### src/rtl/jk_ctrl_pkg.sv
// Shared opcodes, FSM encoding and iteration-count rule for the JK bank controller.
package jk_ctrl_pkg;

   localparam logic [2:0] OP_NOP    = 3'd0;
   localparam logic [2:0] OP_CLEAR  = 3'd1;
   localparam logic [2:0] OP_PRESET = 3'd2;
   localparam logic [2:0] OP_LOAD   = 3'd3;
   localparam logic [2:0] OP_TOGGLE = 3'd4;
   localparam logic [2:0] OP_COUNT  = 3'd5;
   localparam logic [2:0] OP_SHIFT  = 3'd6;
   localparam logic [2:0] OP_VERIFY = 3'd7;

   typedef enum logic [1:0] {
      S_IDLE  = 2'd0,
      S_DRIVE = 2'd1,
      S_DONE  = 2'd2
   } state_t;

   // COUNT and SHIFT repeat cmd_count+1 times; every other op runs once.
   function automatic logic op_repeats(input logic [2:0] op);
      return (op == OP_COUNT) || (op == OP_SHIFT);
   endfunction

endpackage

### src/rtl/jk_excite_decode.sv
// Combinational J/K/CE/S/R-term excitation for the latched op, gated by DRIVE.
module jk_excite_decode
   import jk_ctrl_pkg::*;
#(
   parameter int N = 4
) (
   input  logic [2:0]   op,
   input  logic [N-1:0] data,
   input  logic [N-1:0] q,
   input  logic         active,
   output logic [N-1:0] j,
   output logic [N-1:0] k,
   output logic [N-1:0] ce,
   output logic         s,
   output logic         r_term
);

   logic carry;

   // Per-op excitation; everything idles at zero when not driving.
   always_comb begin
      j      = '0;
      k      = '0;
      ce     = '0;
      s      = 1'b0;
      r_term = 1'b0;
      carry  = 1'b1;
      if (active) begin
         case (op)
            OP_CLEAR:  r_term = 1'b1;
            OP_PRESET: s = 1'b1;
            OP_LOAD: begin
               j  = data;
               k  = ~data;
               ce = '1;
            end
            OP_TOGGLE: begin
               j  = data;
               k  = data;
               ce = data;
            end
            OP_COUNT: begin
               // Bit i toggles when all lower bits are one (ripple-carry prefix AND).
               ce = '1;
               for (int i = 0; i < N; i++) begin
                  j[i]  = carry;
                  k[i]  = carry;
                  carry = carry & q[i];
               end
            end
            OP_SHIFT: begin
               ce   = '1;
               j[0] = data[0];
               k[0] = ~data[0];
               for (int i = 1; i < N; i++) begin
                  j[i] = q[i-1];
                  k[i] = ~q[i-1];
               end
            end
            default: ;
         endcase
      end
   end

endmodule

### src/rtl/jk_bank_ctrl.sv
// Command-driven sequencer for a bank of N JK flip-flops.
// Handshake: a command transfers on a rising edge where cmd_valid && cmd_ready;
// cmd_ready is high only in IDLE, and the requester holds op/data/count stable
// until that edge. Nothing is captured while cmd_ready is low.
module jk_bank_ctrl
   import jk_ctrl_pkg::*;
#(
   parameter int N  = 4,
   parameter int CW = 4
) (
   input  logic          Clk,
   input  logic          R,
   input  logic          cmd_valid,
   output logic          cmd_ready,
   input  logic [2:0]    cmd_op,
   input  logic [N-1:0]  cmd_data,
   input  logic [CW-1:0] cmd_count,
   input  logic [N-1:0]  q_in,
   output logic [N-1:0]  bank_J,
   output logic [N-1:0]  bank_K,
   output logic [N-1:0]  bank_CE,
   output logic          bank_R,
   output logic          bank_S,
   output logic          done,
   output logic          match,
   output logic [1:0]    fsm_state
);

   state_t        state, state_nx;
   logic [2:0]    op_q;
   logic [N-1:0]  data_q;
   logic [CW-1:0] iter_q;
   logic          accept;
   logic          r_term;

   assign cmd_ready = (state == S_IDLE) && R;
   assign accept    = cmd_valid && cmd_ready;
   assign done      = (state == S_DONE);
   assign fsm_state = state;
   assign bank_R    = ~R | r_term;

   // State register; reset abandons any command in flight.
   always_ff @(posedge Clk or negedge R) begin
      if (!R)
         state <= S_IDLE;
      else
         state <= state_nx;
   end

   // Next-state: IDLE waits for a transfer, DRIVE runs until the counter hits 0.
   always_comb begin
      state_nx = state;
      case (state)
         S_IDLE:  if (accept) state_nx = S_DRIVE;
         S_DRIVE: if (iter_q == '0) state_nx = S_DONE;
         S_DONE:  state_nx = S_IDLE;
         default: state_nx = S_IDLE;
      endcase
   end

   // Command latch and iteration counter (loaded with remaining iterations minus one).
   always_ff @(posedge Clk or negedge R) begin
      if (!R) begin
         op_q   <= OP_NOP;
         data_q <= '0;
         iter_q <= '0;
      end else if (accept) begin
         op_q   <= cmd_op;
         data_q <= cmd_data;
         iter_q <= op_repeats(cmd_op) ? cmd_count : '0;
      end else if ((state == S_DRIVE) && (iter_q != '0)) begin
         iter_q <= iter_q - 1'b1;
      end
   end

   // VERIFY result is sampled on its single DRIVE edge and held until the next VERIFY.
   always_ff @(posedge Clk or negedge R) begin
      if (!R)
         match <= 1'b0;
      else if ((state == S_DRIVE) && (op_q == OP_VERIFY))
         match <= (q_in == data_q);
   end

   jk_excite_decode #(.N(N)) u_decode (
      .op     (op_q),
      .data   (data_q),
      .q      (q_in),
      .active (state == S_DRIVE),
      .j      (bank_J),
      .k      (bank_K),
      .ce     (bank_CE),
      .s      (bank_S),
      .r_term (r_term)
   );

endmodule

### config.mk
export PLATFORM = asap7
export DESIGN_NAME = jk_bank_ctrl
export DESIGN_NICKNAME = d
export VERILOG_FILES = /design/src/rtl/jk_ctrl_pkg.sv /design/src/rtl/jk_excite_decode.sv /design/src/rtl/jk_bank_ctrl.sv
export SDC_FILE = /design/constraint.sdc
export NUM_CORES = 1
export LEC_CHECK = 0
export BUFFER_PORTS_ARGS = -buffer_cell BUFx2_ASAP7_75t_R
export CAP_MARGIN = 20
export CORE_ASPECT_RATIO = 0.8
export CORE_MARGIN = 1
export CORE_UTILIZATION = 45
export CORNER = TC
export CTS_CLUSTER_SIZE = 10
export DETAILED_ROUTE_END_ITERATION = 10
export PLACE_DENSITY_LB_ADDON = 0.2
export SKIP_LAST_GASP = 1
export SYNTH_ARGS = -nofsm -noshare
export SYNTH_HDL_FRONTEND = slang
export SYNTH_HIERARCHICAL = 1
export SYNTH_MINIMUM_KEEP_SIZE = 0
export SYNTH_SLANG_ARGS = --single-unit
### constraint.sdc
# times in ps, capacitances in fF
create_clock -name Clk -period 300 [get_ports Clk]
set_clock_uncertainty 10 [all_clocks]
set_input_delay 30 -clock Clk [delete_from_list [all_inputs] [get_ports Clk]]
set_output_delay 30 -clock Clk [all_outputs]
set_load 5 [all_outputs]
==> results of run 1 <==
-- critical path: stages (launching register included) --
cell                     delay (ps)
DFFASRHQNx1_ASAP7_75t_R          67
INVx2_ASAP7_75t_R                23
BUFx6f_ASAP7_75t_R               21
AND4x1_ASAP7_75t_R               26
AO21x1_ASAP7_75t_R               16
AND3x1_ASAP7_75t_R               28
AO21x1_ASAP7_75t_R               19
BUFx3_ASAP7_75t_R                23
-- area by class of cell --
type | count | area, µm² | area share [%]
timing repair buffer | 46 | 4.21 | 18.3
clock buffer | 4 | 0.394 | 1.71
multi-input combinational | 99 | 10.3 | 44.7
tap | 40 | 1.17 | 5.08
inverter | 20 | 1.01 | 4.38
tie | 14 | 0.612 | 2.67
sequential | 14 | 5.31 | 23.1
-- cell families after synthesis --
logic type                Yosys count
other                               1
xor gates and xnor gates            6
and+or+nand+nor                    50
buffers and inverters              27
AOI/OAI and AO/OA                  43
DFF                                14
-- where the power goes --
group,total [mW],switching (mW),internal [mW]
Sequential,0.105,0.0204,0.0848
Combinational,0.356,0.185,0.172
Clock,0.0391,0.0177,0.0214
Total,0.501,0.223,0.278
-- state kept, by name (all words and copies together) (netlist names) --
name       flops
fsm_state      2
data_q         4
op_q           3
match          1
iter_q         4
-- per-layer routing --
metal	global-route usage (%)	wire [µm]	share of wire, %
M4	2.68	44	12
M7	0	0	0
M6	0	0	0
M2	16.9	144	39
M3	12.8	165	45
M5	1.98	12	3.3
-- worst min-delay path by stage --
stage                         to  cells after the start   startpoint
floorplan              data_q[0]                      0            R
global placement           match                      2            R
detailed placement  fsm_state[1]                      2            R
CTS                        match                      3            R
global route           data_q[1]                      3  cmd_data[1]
finish              fsm_state[1]                      3            R
-- placed cells by master (no fill, tap or decap) --
master                   Yosys  final
XOR2x2_ASAP7_75t_R           1      1
AND2x2_ASAP7_75t_R           9      9
INVx3_ASAP7_75t_R            0      1
AOI21x1_ASAP7_75t_R          2      2
AND2x4_ASAP7_75t_R           4      4
OR5x2_ASAP7_75t_R            1      1
OA21x2_ASAP7_75t_R          11     11
TIEHIx1_ASAP7_75t_R          1     14
AND3x1_ASAP7_75t_R          19     19
INVx2_ASAP7_75t_R            5      7
OAI21x1_ASAP7_75t_R          2      2
BUFx3_ASAP7_75t_R            3      9
AND2x6_ASAP7_75t_R           1      1
OR3x1_ASAP7_75t_R            2      2
OR4x2_ASAP7_75t_R            2      2
AO21x1_ASAP7_75t_R          17     17
XNOR2x2_ASAP7_75t_R          4      4
OR4x1_ASAP7_75t_R            1      1
XNOR2x1_ASAP7_75t_R          1      1
AO21x2_ASAP7_75t_R           3      3
BUFx6f_ASAP7_75t_R           3     10
AO22x1_ASAP7_75t_R           2      2
NAND2x1_ASAP7_75t_R          5      5
AND4x2_ASAP7_75t_R           1      1
INVx1_ASAP7_75t_R           15     12
OA211x2_ASAP7_75t_R          1      1
BUFx8_ASAP7_75t_R            0      1
AO32x1_ASAP7_75t_R           3      3
NOR2x1_ASAP7_75t_R           2      2
DFFASRHQNx1_ASAP7_75t_R     14     14
OAI22x1_ASAP7_75t_R          2      2
BUFx2_ASAP7_75t_R            1     30
AND4x1_ASAP7_75t_R           3      3
-- per-stage QoR --
step	utilization [%]	hold WS [ps]	worst slack [ps]
3_5_place_dp	56.8	39.5	22.4
5_1_grt	61.5	3.80	-16.4
6_report	61.5	3.35	-7.07
3_3_place_gp	56.8	40.0	26.8
4_1_cts	60.0	4.13	-7.29
2_1_floorplan	-	-1.16	18.0
-- repair_timing --
action                                  in CTS  in global routing
setup buffers                                4                  1
hold buffers                                 2                  0
pin swaps                                    0                  1
hold endpoints to repair                    15                  0
gates resized for setup                     13                 19
endpoints found under the setup margin      13                 13
==> insert_results.sql, run 1 <==
INSERT INTO impl_metrics (metric_group, metric, value, unit) VALUES
('setup_path', 'setup.worst_path.end', 'bank_J[3]', ''),
('cells_and_area', 'fillCellCount', '237', ''),
('clock_tree', 'cts.path.max_buffers', '2', ''),
('floorplan', 'fp.dieW', '8.94', 'µm'),
('setup_path', 'regToRegSetupSlack', '43', 'ps'),
('synth', 'synth_area_per_cell', '0.123', 'µm²'),
('setup_path', 'timing_worst_setup_path_type', 'reg -> out', ''),
('placement', 'placed_cells', '226', ''),
('timing', 'max_slew_margin', '74.0', '%'),
('cells_and_area', 'final_instance_area', '23.0', 'µm²'),
('clock_tree', 'htree_levels', '1', ''),
('synth', 'synthesis.yosys.warnings', '33', ''),
('grt', 'maximum_number_of_pins_on_one_net_before_global_route_repair', '16', ''),
('placement', 'place_congestion', '0.529', ''),
('synth', 'yosys.area_share.simple', '28.2', '%'),
('run_status', 'failed_checks', 'setup timing', ''),
('job', 'maxCapViolations', '0', ''),
('synth', 'ys_async_sr_fraction', '100', '%'),
('grt', 'grt-ovfl-total', '0', ''),
('power_and_ir_drop', 'leakagePower', '20.2', 'nW'),
('clock_tree', 'cts-buffers-inserted', '3', ''),
('floorplan', 'start_util', '46.4', '%'),
('clock_tree', 'clockRootBuffer', 'BUFx2_ASAP7_75t_R', ''),
('setup_path', 'reg2regPathDepth', '4', ''),
('timing', 'final_critical_path_setup_slack', '-7.07', 'ps'),
('min_path', 'hold_path_class', 'in -> async', ''),
('routing', 'wirelength', '367', 'µm'),
('synth', 'post_synth_most_frequent_cells', 'AND3x1_ASAP7_75t_R, AO21x1_ASAP7_75t_R, INVx1_ASAP7_75t_R', ''),
('floorplan', 'fp.coreArea', '37.3', 'µm²'),
('timing', 'setup_violations', '7', ''),
('routing', 'drtPass1Iterations', '3', ''),
('routing', 'drt-initial-drc-count', '26', ''),
('timing', 'timing.fmax', '3.26', 'GHz'),
('synth', 'yosysTopAreaCell', 'DFFASRHQNx1_ASAP7_75t_R', ''),
('synth', 'ys_ff_latch', '14', ''),
('synth', 'synthDominantCellAreaShare', '30.6', '%'),
('clock_tree', 'clk_slew_on_worst_s_h_paths', '26', 'ps'),
('timing', 'fin_crit', '307', 'ps'),
('run_status', 'result_of_the_run', 'finished, violations left', ''),
('setup_path', 'critPathLaunch', 'op_q[0]', ''),
('setup_path', 'crit_path_end_kind', 'output port', ''),
('setup_path', 'reg2reg_to', 'iter_q[2]', ''),
('cells_and_area', 'nNetsFinal', '216', ''),
('grt', 'first_global_vias', '1394', ''),
('timing', 'min_period_over_period', '102', '%'),
('cells_and_area', 'final_layout_size_suffix_gt1_share', '48.7', '%'),
('placement', 'place_hpwl', '297', 'µm'),
('power_and_ir_drop', 'peak_vdd_ir', '5.16', 'mV'),
('timing', 'worstMarginPinSlew', '83.2', 'ps'),
('floorplan', 'die_height', '7.55', 'µm'),
('setup_path', 'critical_path.max_fanout', '5', ''),
('setup_path', 'worstPathRequired', '260', 'ps'),
('floorplan', 'io_pins', '37', ''),
('routing', 'final_antenna_net_count', '0', ''),
('synth', 'netlist_top_cells_area', 'DFFASRHQNx1_ASAP7_75t_R, AND3x1_ASAP7_75t_R, AO21x1_ASAP7_75t_R, OA21x2_ASAP7_75t_R, AND2x2_ASAP7_75t_R', ''),
('clock_tree', 'cts_sinks', '14', ''),
('cells_and_area', 'num_antenna_cells', '0', ''),
('power_and_ir_drop', 'p_total', '0.501', 'mW'),
('synth', 'post_synthesis_instance_total', '141', ''),
('clock_tree', 'cts_tree', 'built', ''),
('clock_tree', 'clock_latency', '42', 'ps'),
('routing', 'routedWlPerCell', '1.55', 'µm'),
('timing', 'timing.final.max_slew_violations', '0', ''),
('synth', 'synth_adder_area_share', '0', '%'),
('routing', 'drc', '0', ''),
('timing', 'hold_viol', '0', ''),
('cells_and_area', 'final_cell_count_no_fill', '237', ''),
('synth', 'synth_comb_area_leader', 'simple AND/OR/NAND/NOR gates', ''),
('placement', 'number_of_buffer_cells_added_on_primary_ports', '36', ''),
('routing', 'detail_route.vias_per_cell', '6.18', ''),
('routing', 'num_vias', '1465', '');
Note: power is estimated with default switching activity, not from simulation.
==> run 2: changes to the inputs <==
- SYNTH_HIERARCHICAL: 1 -> unset
- SYNTH_MINIMUM_KEEP_SIZE: 0 -> unset
==> insert_results.sql, run 2 <==
INSERT INTO impl_metrics (metric_group, metric, value, unit) VALUES
('synth', 'ys_ff_latch', '14', ''),
('setup_path', 'regToRegSetupSlack', '57', 'ps'),
('timing', 'timing.fmax', '3.22', 'GHz'),
('clock_tree', 'clockRootBuffer', 'BUFx2_ASAP7_75t_R', ''),
('routing', 'num_vias', '1464', ''),
('clock_tree', 'cts-buffers-inserted', '3', ''),
('routing', 'drtPass1Iterations', '3', ''),
('floorplan', 'num_rows', '19', ''),
('floorplan', 'die_height', '7.47', 'µm'),
('synth', 'synth_area', '16.9', 'µm²'),
('grt', 'maximum_number_of_pins_on_one_net_before_global_route_repair', '16', ''),
('floorplan', 'die_area', '66.1', 'µm²'),
('timing', 'fin_crit', '311', 'ps'),
('power_and_ir_drop', 'cellPowerDensity', '22300', 'nW/µm²'),
('placement', 'place_area', '21.4', 'µm²'),
('synth', 'post_synthesis_instance_total', '133', ''),
('floorplan', 'io_pins', '37', ''),
('setup_path', 'crit_path_end_kind', 'output port', ''),
('synth', 'ys_async_sr_fraction', '100', '%'),
('timing', 'final_critical_path_setup_slack', '-10.9', 'ps'),
('power_and_ir_drop', 'leakagePower', '19.9', 'nW'),
('min_path', 'hold_path_class', 'in -> reg', ''),
('placement', 'place_hpwl', '298', 'µm'),
('clock_tree', 'clock_latency', '43', 'ps'),
('clock_tree', 'cts.path.max_buffers', '2', ''),
('cells_and_area', 'layout-area-overhead-vs-synth', '37.6', '%'),
('grt', 'grt-ovfl-total', '0', ''),
('routing', 'drt-initial-drc-count', '61', ''),
('synth', 'synth_flop_cell', 'DFFASRHQNx1_ASAP7_75t_R', ''),
('setup_path', 'reg2reg_from', 'iter_q[1]', ''),
('routing', 'detail_route.vias_per_cell', '6.20', ''),
('synth', 'post_synth_most_frequent_cells', 'AND3x1_ASAP7_75t_R, AO21x1_ASAP7_75t_R, DFFASRHQNx1_ASAP7_75t_R', ''),
('placement', 'placed_cells', '224', ''),
('timing', 'worstMarginPinSlew', '69.3', 'ps'),
('grt', 'grt_pass1_wl', '623', 'µm'),
('setup_path', 'setup.worst_path.end', 'bank_K[2]', ''),
('routing', 'routedWlPerCell', '1.60', 'µm'),
('synth', 'yosysTopAreaCell', 'DFFASRHQNx1_ASAP7_75t_R', ''),
('cells_and_area', 'final_instance_area', '23.2', 'µm²'),
('setup_path', 'path_cells', 'INVx1 > BUFx3 > NAND2x1 > AO32x1 > AO32x1 > BUFx3', ''),
('synth', 'synth-seq-area-share', '31.5', '%'),
('synth', 'synthDominantCellAreaShare', '31.5', '%'),
('synth', 'synth_most_common_cell', 'AND3x1_ASAP7_75t_R', ''),
('cells_and_area', 'final_cell_count_no_fill', '236', ''),
('setup_path', 'critical_path.max_fanout', '5', ''),
('cells_and_area', 'final_common_cell', 'BUFx2_ASAP7_75t_R', ''),
('job', 'maxCapViolations', '0', ''),
('cells_and_area', 'top_regs', 'data_q: 4 flops, iter_q: 4 flops, op_q: 3 flops', ''),
('cells_and_area', 'most_frequent_cells_in_the_layout', 'BUFx2_ASAP7_75t_R, BUFx3_ASAP7_75t_R, AND3x1_ASAP7_75t_R', ''),
('setup_path', 'slowest_delay', '82', 'ps'),
('grt', 'first_global_vias', '1436', ''),
('floorplan', 'fp.coreArea', '34.9', 'µm²'),
('timing', 'grt_setup_unrepaired', 'yes', ''),
('timing', 'hold_viol', '0', ''),
('run_status', 'result_of_the_run', 'finished, violations left', ''),
('setup_path', 'timing_worst_setup_path_type', 'reg -> out', ''),
('clock_tree', 'cts_sinks', '14', ''),
('routing', 'final_antenna_net_count', '0', ''),
('timing', 'timing.final.max_slew_violations', '0', ''),
('synth', 'post_synth_num_cell_types', '28', ''),
('run_status', 'failed_checks', 'setup timing', ''),
('synth', 'netlist_top_cells_area', 'DFFASRHQNx1_ASAP7_75t_R, AND3x1_ASAP7_75t_R, AO21x1_ASAP7_75t_R, AND2x2_ASAP7_75t_R, OA21x2_ASAP7_75t_R', ''),
('setup_path', 'cp_data_arrival_time', '271', 'ps'),
('setup_path', 'crit_path_top_delay_cell', 'DFFASRHQNx1_ASAP7_75t_R', ''),
('placement', 'place_congestion', '0.501', ''),
('setup_path', 'critPathLaunch', 'op_q[1]', ''),
('placement', 'number_of_buffer_cells_added_on_primary_ports', '36', ''),
('clock_tree', 'cts_tree', 'built', ''),
('timing', 'max_slew_margin', '78.3', '%'),
('synth', 'synthesis.yosys.warnings', '1', ''),
('timing', 'setup_violations', '11', ''),
('cells_and_area', 'nNetsFinal', '217', ''),
('placement', 'place_ws', '28.5', 'ps'),
('timing', 'min_period_over_period', '104', '%'),
('floorplan', 'start_util', '48.3', '%'),
('grt', 'grt_use_total', '7.09', '%'),
('routing', 'drc', '0', ''),
('setup_path', 'reg2regPathDepth', '4', ''),
('setup_path', 'reg2reg_to', 'iter_q[1]', ''),
('cells_and_area', 'num_antenna_cells', '0', ''),
('power_and_ir_drop', 'peak_vdd_ir', '5.61', 'mV'),
('routing', 'wirelength', '378', 'µm'),
('setup_path', 'setup.worst_path.start_class', 'register', ''),
('synth', 'synth_area_per_cell', '0.127', 'µm²'),
('setup_path', 'worstPathRequired', '260', 'ps'),
('clock_tree', 'clk_slew_on_worst_s_h_paths', '28', 'ps'),
('floorplan', 'fp.dieW', '8.84', 'µm'),
('cells_and_area', 'final_layout_size_suffix_gt1_share', '50.0', '%'),
('clock_tree', 'htree_levels', '1', '');
==> run 2: cell types whose count changed in the layout (fill, tap and decap cells not counted), moves of 3 or more <==
cell,before,now
AO21x2_ASAP7_75t_R,3,0
BUFx6f_ASAP7_75t_R,10,7
BUFx3_ASAP7_75t_R,9,21
INVx2_ASAP7_75t_R,7,3
AND2x2_ASAP7_75t_R,9,12
AOI21x1_ASAP7_75t_R,2,5
==> run 2: worst min path at each step <==
stage | from | depth (start not counted) | to
after global routing | cmd_count[2] | 3 | iter_q[2]
after detailed placement | R | 2 | op_q[2]
after floorplan | R | 0 | data_q[0]
final | cmd_count[2] | 3 | iter_q[2]
after CTS | cmd_count[2] | 3 | iter_q[2]
after global placement | R | 2 | iter_q[0]
==> run 2: cell type report <==
cell class	instances	area [µm²]
Clock buffer	4	0.394
Fill cell	186	11.7
Inverter	13	0.612
Multi-Input combinational cell	99	10.4
Sequential cell	14	5.31
Tap cell	38	1.11
Tie cell	14	0.612
Timing Repair Buffer	54	4.75
==> run 2: worst max-delay path, delay by kind of cell, from the launching register on <==
family                 cells  cell delay [ps]
flip-flops                 1               82
buffers and inverters      3               77
AO/OA/AOI/OAI              2               58
AND/OR/NAND/NOR            1               10
==> run 2: logic make-up (layout without fill, tap and decap cells) <==
logic type / after synthesis / after routing / synth area share (%)
AND/OR/NAND/NOR: 53 / 53 / 30.1
AO/OA/AOI/OAI: 40 / 40 / 25.4
buffers and inverters: 19 / 71 / 7.01
flip-flops: 14 / 14 / 31.5
XOR/XNOR: 6 / 6 / 5.71
other: 1 / 14 / 0.260
==> run 2: routing by layer <==
layer | global-route usage (%) | routed length (µm) | up-vias
M2 | 16.9 | 150 | 779
M4 | 2.51 | 42 | 18
M3 | 13.4 | 173 | 85
M6 | 0 | 0 | 0
M5 | 1.87 | 11 | 0
M1 | - | - | 582
M7 | 0 | 0 | -
==> run 2: power by group <==
group	switching [mW]	total (mW)	internal (mW)
Clock	0.0182	0.0396	0.0214
Combinational	0.175	0.354	0.179
Sequential	0.0355	0.124	0.0883
Total	0.228	0.517	0.289
==> run 2: repair_timing <==
action / in CTS / in global routing
hold buffers: 2 / 0
pin swaps: 9 / 4
endpoints found under the hold margin: 15 / 0
gates resized for setup: 24 / 2
gates cloned: 0 / 0
setup buffers: 5 / 1
setup endpoints to repair: 13 / 13
==> run 2: per-stage QoR <==
stage | utilization (%) | setup TNS (ps) | power, mW | hold WS, ps
global route | 66.5 | -165 | 0.535 | 0.202
floorplan | - | 0 | 0.378 | -1.16
CTS | 66.1 | -60.6 | 0.515 | 0.856
detailed placement | 61.4 | 0 | 0.442 | 40.5
finish | 66.5 | -80.1 | 0.517 | 0.880
global placement | 61.4 | 0 | 0.439 | 40.1
==> run 3: changes to the inputs <==
- clock period: 300 -> 250 ps (I/O delays scaled with it)
==> insert_results.sql, run 3 (synthesis results as in run 2) <==
INSERT INTO impl_metrics (metric_group, metric, value, unit) VALUES
('run_status', 'result_of_the_run', 'finished, violations left', ''),
('run_status', 'failed_checks', 'setup timing', ''),
('routing', 'wirelength', '429', 'µm'),
('setup_path', 'crit_path_end_kind', 'output port', ''),
('grt', 'busiest_grt_layer', 'M2', ''),
('cells_and_area', 'fillCellCount', '183', ''),
('cells_and_area', 'num_antenna_cells', '0', ''),
('power_and_ir_drop', 'leakagePower', '22.5', 'nW'),
('setup_path', 'reg2regPathDepth', '5', ''),
('placement', 'place_hpwl', '332', 'µm'),
('setup_path', 'setup.worst_path.start_class', 'register', ''),
('placement', 'place_congestion', '0.491', ''),
('floorplan', 'die_area', '66.1', 'µm²'),
('setup_path', 'critPathLaunch', 'op_q[2]', ''),
('grt', 'grt_use_total', '8.12', '%'),
('setup_path', 'worstPathRequired', '215', 'ps'),
('timing', 'max_slew_margin', '81.4', '%'),
('grt', 'maximum_number_of_pins_on_one_net_before_global_route_repair', '16', ''),
('clock_tree', 'cts-buffers-inserted', '3', ''),
('grt', 'grt_use_m2', '17.8', '%'),
('routing', 'routedWlPerCell', '1.75', 'µm'),
('timing', 'timing.fmax', '3.30', 'GHz'),
('setup_path', 'critical_path.max_fanout', '7', ''),
('routing', 'drt-initial-drc-count', '42', ''),
('timing', 'timing.final.max_slew_violations', '0', ''),
('timing', 'worstMarginPinSlew', '59.4', 'ps'),
('setup_path', 'regToRegSetupSlack', '3', 'ps'),
('cells_and_area', 'final_common_cell', 'BUFx2_ASAP7_75t_R', ''),
('clock_tree', 'cts_tree', 'built', ''),
('setup_path', 'reg2reg_to', 'iter_q[1]', ''),
('routing', 'num_vias', '1539', ''),
('job', 'maxCapViolations', '0', ''),
('floorplan', 'fp.dieW', '8.84', 'µm'),
('placement', 'place_area', '21.9', 'µm²'),
('grt', 'grtUsagem3', '16.5', '%'),
('floorplan', 'io_pins', '37', ''),
('cells_and_area', 'multiInputGateArea', '10.9', 'µm²'),
('setup_path', 'timing_worst_setup_path_type', 'reg -> out', ''),
('floorplan', 'num_rows', '19', ''),
('clock_tree', 'clockRootBuffer', 'BUFx2_ASAP7_75t_R', ''),
('timing', 'hold_viol', '0', ''),
('cells_and_area', 'final_layout_size_suffix_gt1_share', '53.6', '%'),
('grt', 'grt-ovfl-total', '0', ''),
('timing', 'fin_crit', '303', 'ps'),
('routing', 'detail_route.vias_per_cell', '6.28', ''),
('power_and_ir_drop', 'cellPowerDensity', '27300', 'nW/µm²'),
('setup_path', 'reg2reg_from', 'fsm_state[0]', ''),
('clock_tree', 'clk_slew_on_worst_s_h_paths', '28', 'ps'),
('power_and_ir_drop', 'p_total', '0.679', 'mW'),
('grt', 'grt_pass1_wl', '693', 'µm'),
('floorplan', 'fp.coreArea', '34.9', 'µm²'),
('cells_and_area', 'final_cell_count_no_fill', '245', ''),
('min_path', 'hold_path_startpoint', 'cmd_data[1]', ''),
('cells_and_area', 'top_regs', 'data_q: 4 flops, iter_q: 4 flops, op_q: 3 flops', ''),
('grt', 'first_global_vias', '1550', ''),
('cells_and_area', 'final_instance_area', '24.9', 'µm²'),
('routing', 'final_antenna_net_count', '0', ''),
('min_path', 'hold_path_class', 'in -> reg', ''),
('cells_and_area', 'nNetsFinal', '226', ''),
('cells_and_area', 'final-seq-area', '5.31', 'µm²'),
('placement', 'placed_cells', '229', ''),
('routing', 'drtPass1Iterations', '2', ''),
('timing', 'setup_violations', '14', ''),
('floorplan', 'start_util', '48.3', '%'),
('cells_and_area', 'most_frequent_cells_in_the_layout', 'BUFx2_ASAP7_75t_R, BUFx3_ASAP7_75t_R, AND3x1_ASAP7_75t_R', ''),
('placement', 'number_of_buffer_cells_added_on_primary_ports', '36', ''),
('clock_tree', 'cts.path.max_buffers', '2', ''),
('timing', 'final_critical_path_setup_slack', '-53.3', 'ps'),
('floorplan', 'die_height', '7.47', 'µm'),
('clock_tree', 'cts_sinks', '14', ''),
('clock_tree', 'htree_levels', '1', ''),
('setup_path', 'cp_data_arrival_time', '268', 'ps'),
('routing', 'drc', '0', ''),
('grt', 'groute.layer.m4.usage', '2.26', '%'),
('clock_tree', 'clock_latency', '43', 'ps'),
('power_and_ir_drop', 'peak_vdd_ir', '6.83', 'mV'),
('timing', 'min_period_over_period', '121', '%'),
('setup_path', 'setup.worst_path.end', 'bank_K[3]', ''),
('cells_and_area', 'layout-area-overhead-vs-synth', '47.5', '%'),
('timing', 'grt_setup_unrepaired', 'yes', '');
## run 3: cell types whose count changed in the layout (fill, tap and decap cells not counted), moves of 2 or more
cell | before | now
BUFx6f_ASAP7_75t_R | 7 | 14
BUFx2_ASAP7_75t_R | 29 | 31
AND2x4_ASAP7_75t_R | 3 | 5
AND2x2_ASAP7_75t_R | 12 | 10
AND3x1_ASAP7_75t_R | 18 | 16
AND3x4_ASAP7_75t_R | 0 | 3
## run 3: worst min-delay path by stage
stage	slack [ps]	to	depth (start not counted)
after floorplan	-6	data_q[0]	0
after global routing	0.7	data_q[1]	3
after global placement	35	iter_q[3]	2
after CTS	3	op_q[2]	3
after detailed placement	36	iter_q[3]	2
final	2	data_q[1]	3
## run 3: critical path, stage by stage (launching register included)
cell	delay, ps
DFFASRHQNx1_ASAP7_75t_R	85
BUFx3_ASAP7_75t_R	32
AND3x4_ASAP7_75t_R	30
AO32x1_ASAP7_75t_R	32
OA21x2_ASAP7_75t_R	25
BUFx6f_ASAP7_75t_R	19
## run 3: what timing repair did
action	CTS	global route
hold endpoints to repair	17	0
hold buffers	5	0
pin swaps	10	5
gates resized for setup	37	6
endpoints found under the setup margin	15	15
setup buffers	8	0
## run 3: through the flow
stage	util, %	setup TNS [ps]	hold WS [ps]	setup slack, ps
6_report	71.2	-641	1.82	-53.3
5_1_grt	71.2	-729	0.656	-58.3
4_1_cts	70.6	-641	2.56	-53.0
3_5_place_dp	62.9	-95.5	35.7	-15.6
3_3_place_gp	62.9	-58.0	34.8	-12.7
2_1_floorplan	-	-46.8	-6.16	-18.4
## run 3: final cells by class
cell class	count	area share (%)
tie	14	2.46
clock buffer	4	1.58
sequential	14	21.3
tap	38	4.46
multi-input combinational	99	43.7
inverter	13	2.64
timing repair buffer	63	23.8
## run 3: per-layer routing
metal | routed length [µm] | part of all wire [%] | up-vias
M7 | 0 | 0 | -
M6 | 0 | 0 | 0
M5 | 17 | 4.0 | 0
M4 | 39 | 9.1 | 16
M3 | 209 | 49 | 109
M2 | 163 | 38 | 814
M1 | - | - | 600
## run 3: power by group
| part | switching (mW) | internal (mW) | total (mW) |
|---|---|---|---|
| registers | 0.0367 | 0.106 | 0.143 |
| logic | 0.236 | 0.253 | 0.489 |
| clock network | 0.0223 | 0.0257 | 0.0479 |
| total | 0.295 | 0.385 | 0.679 |
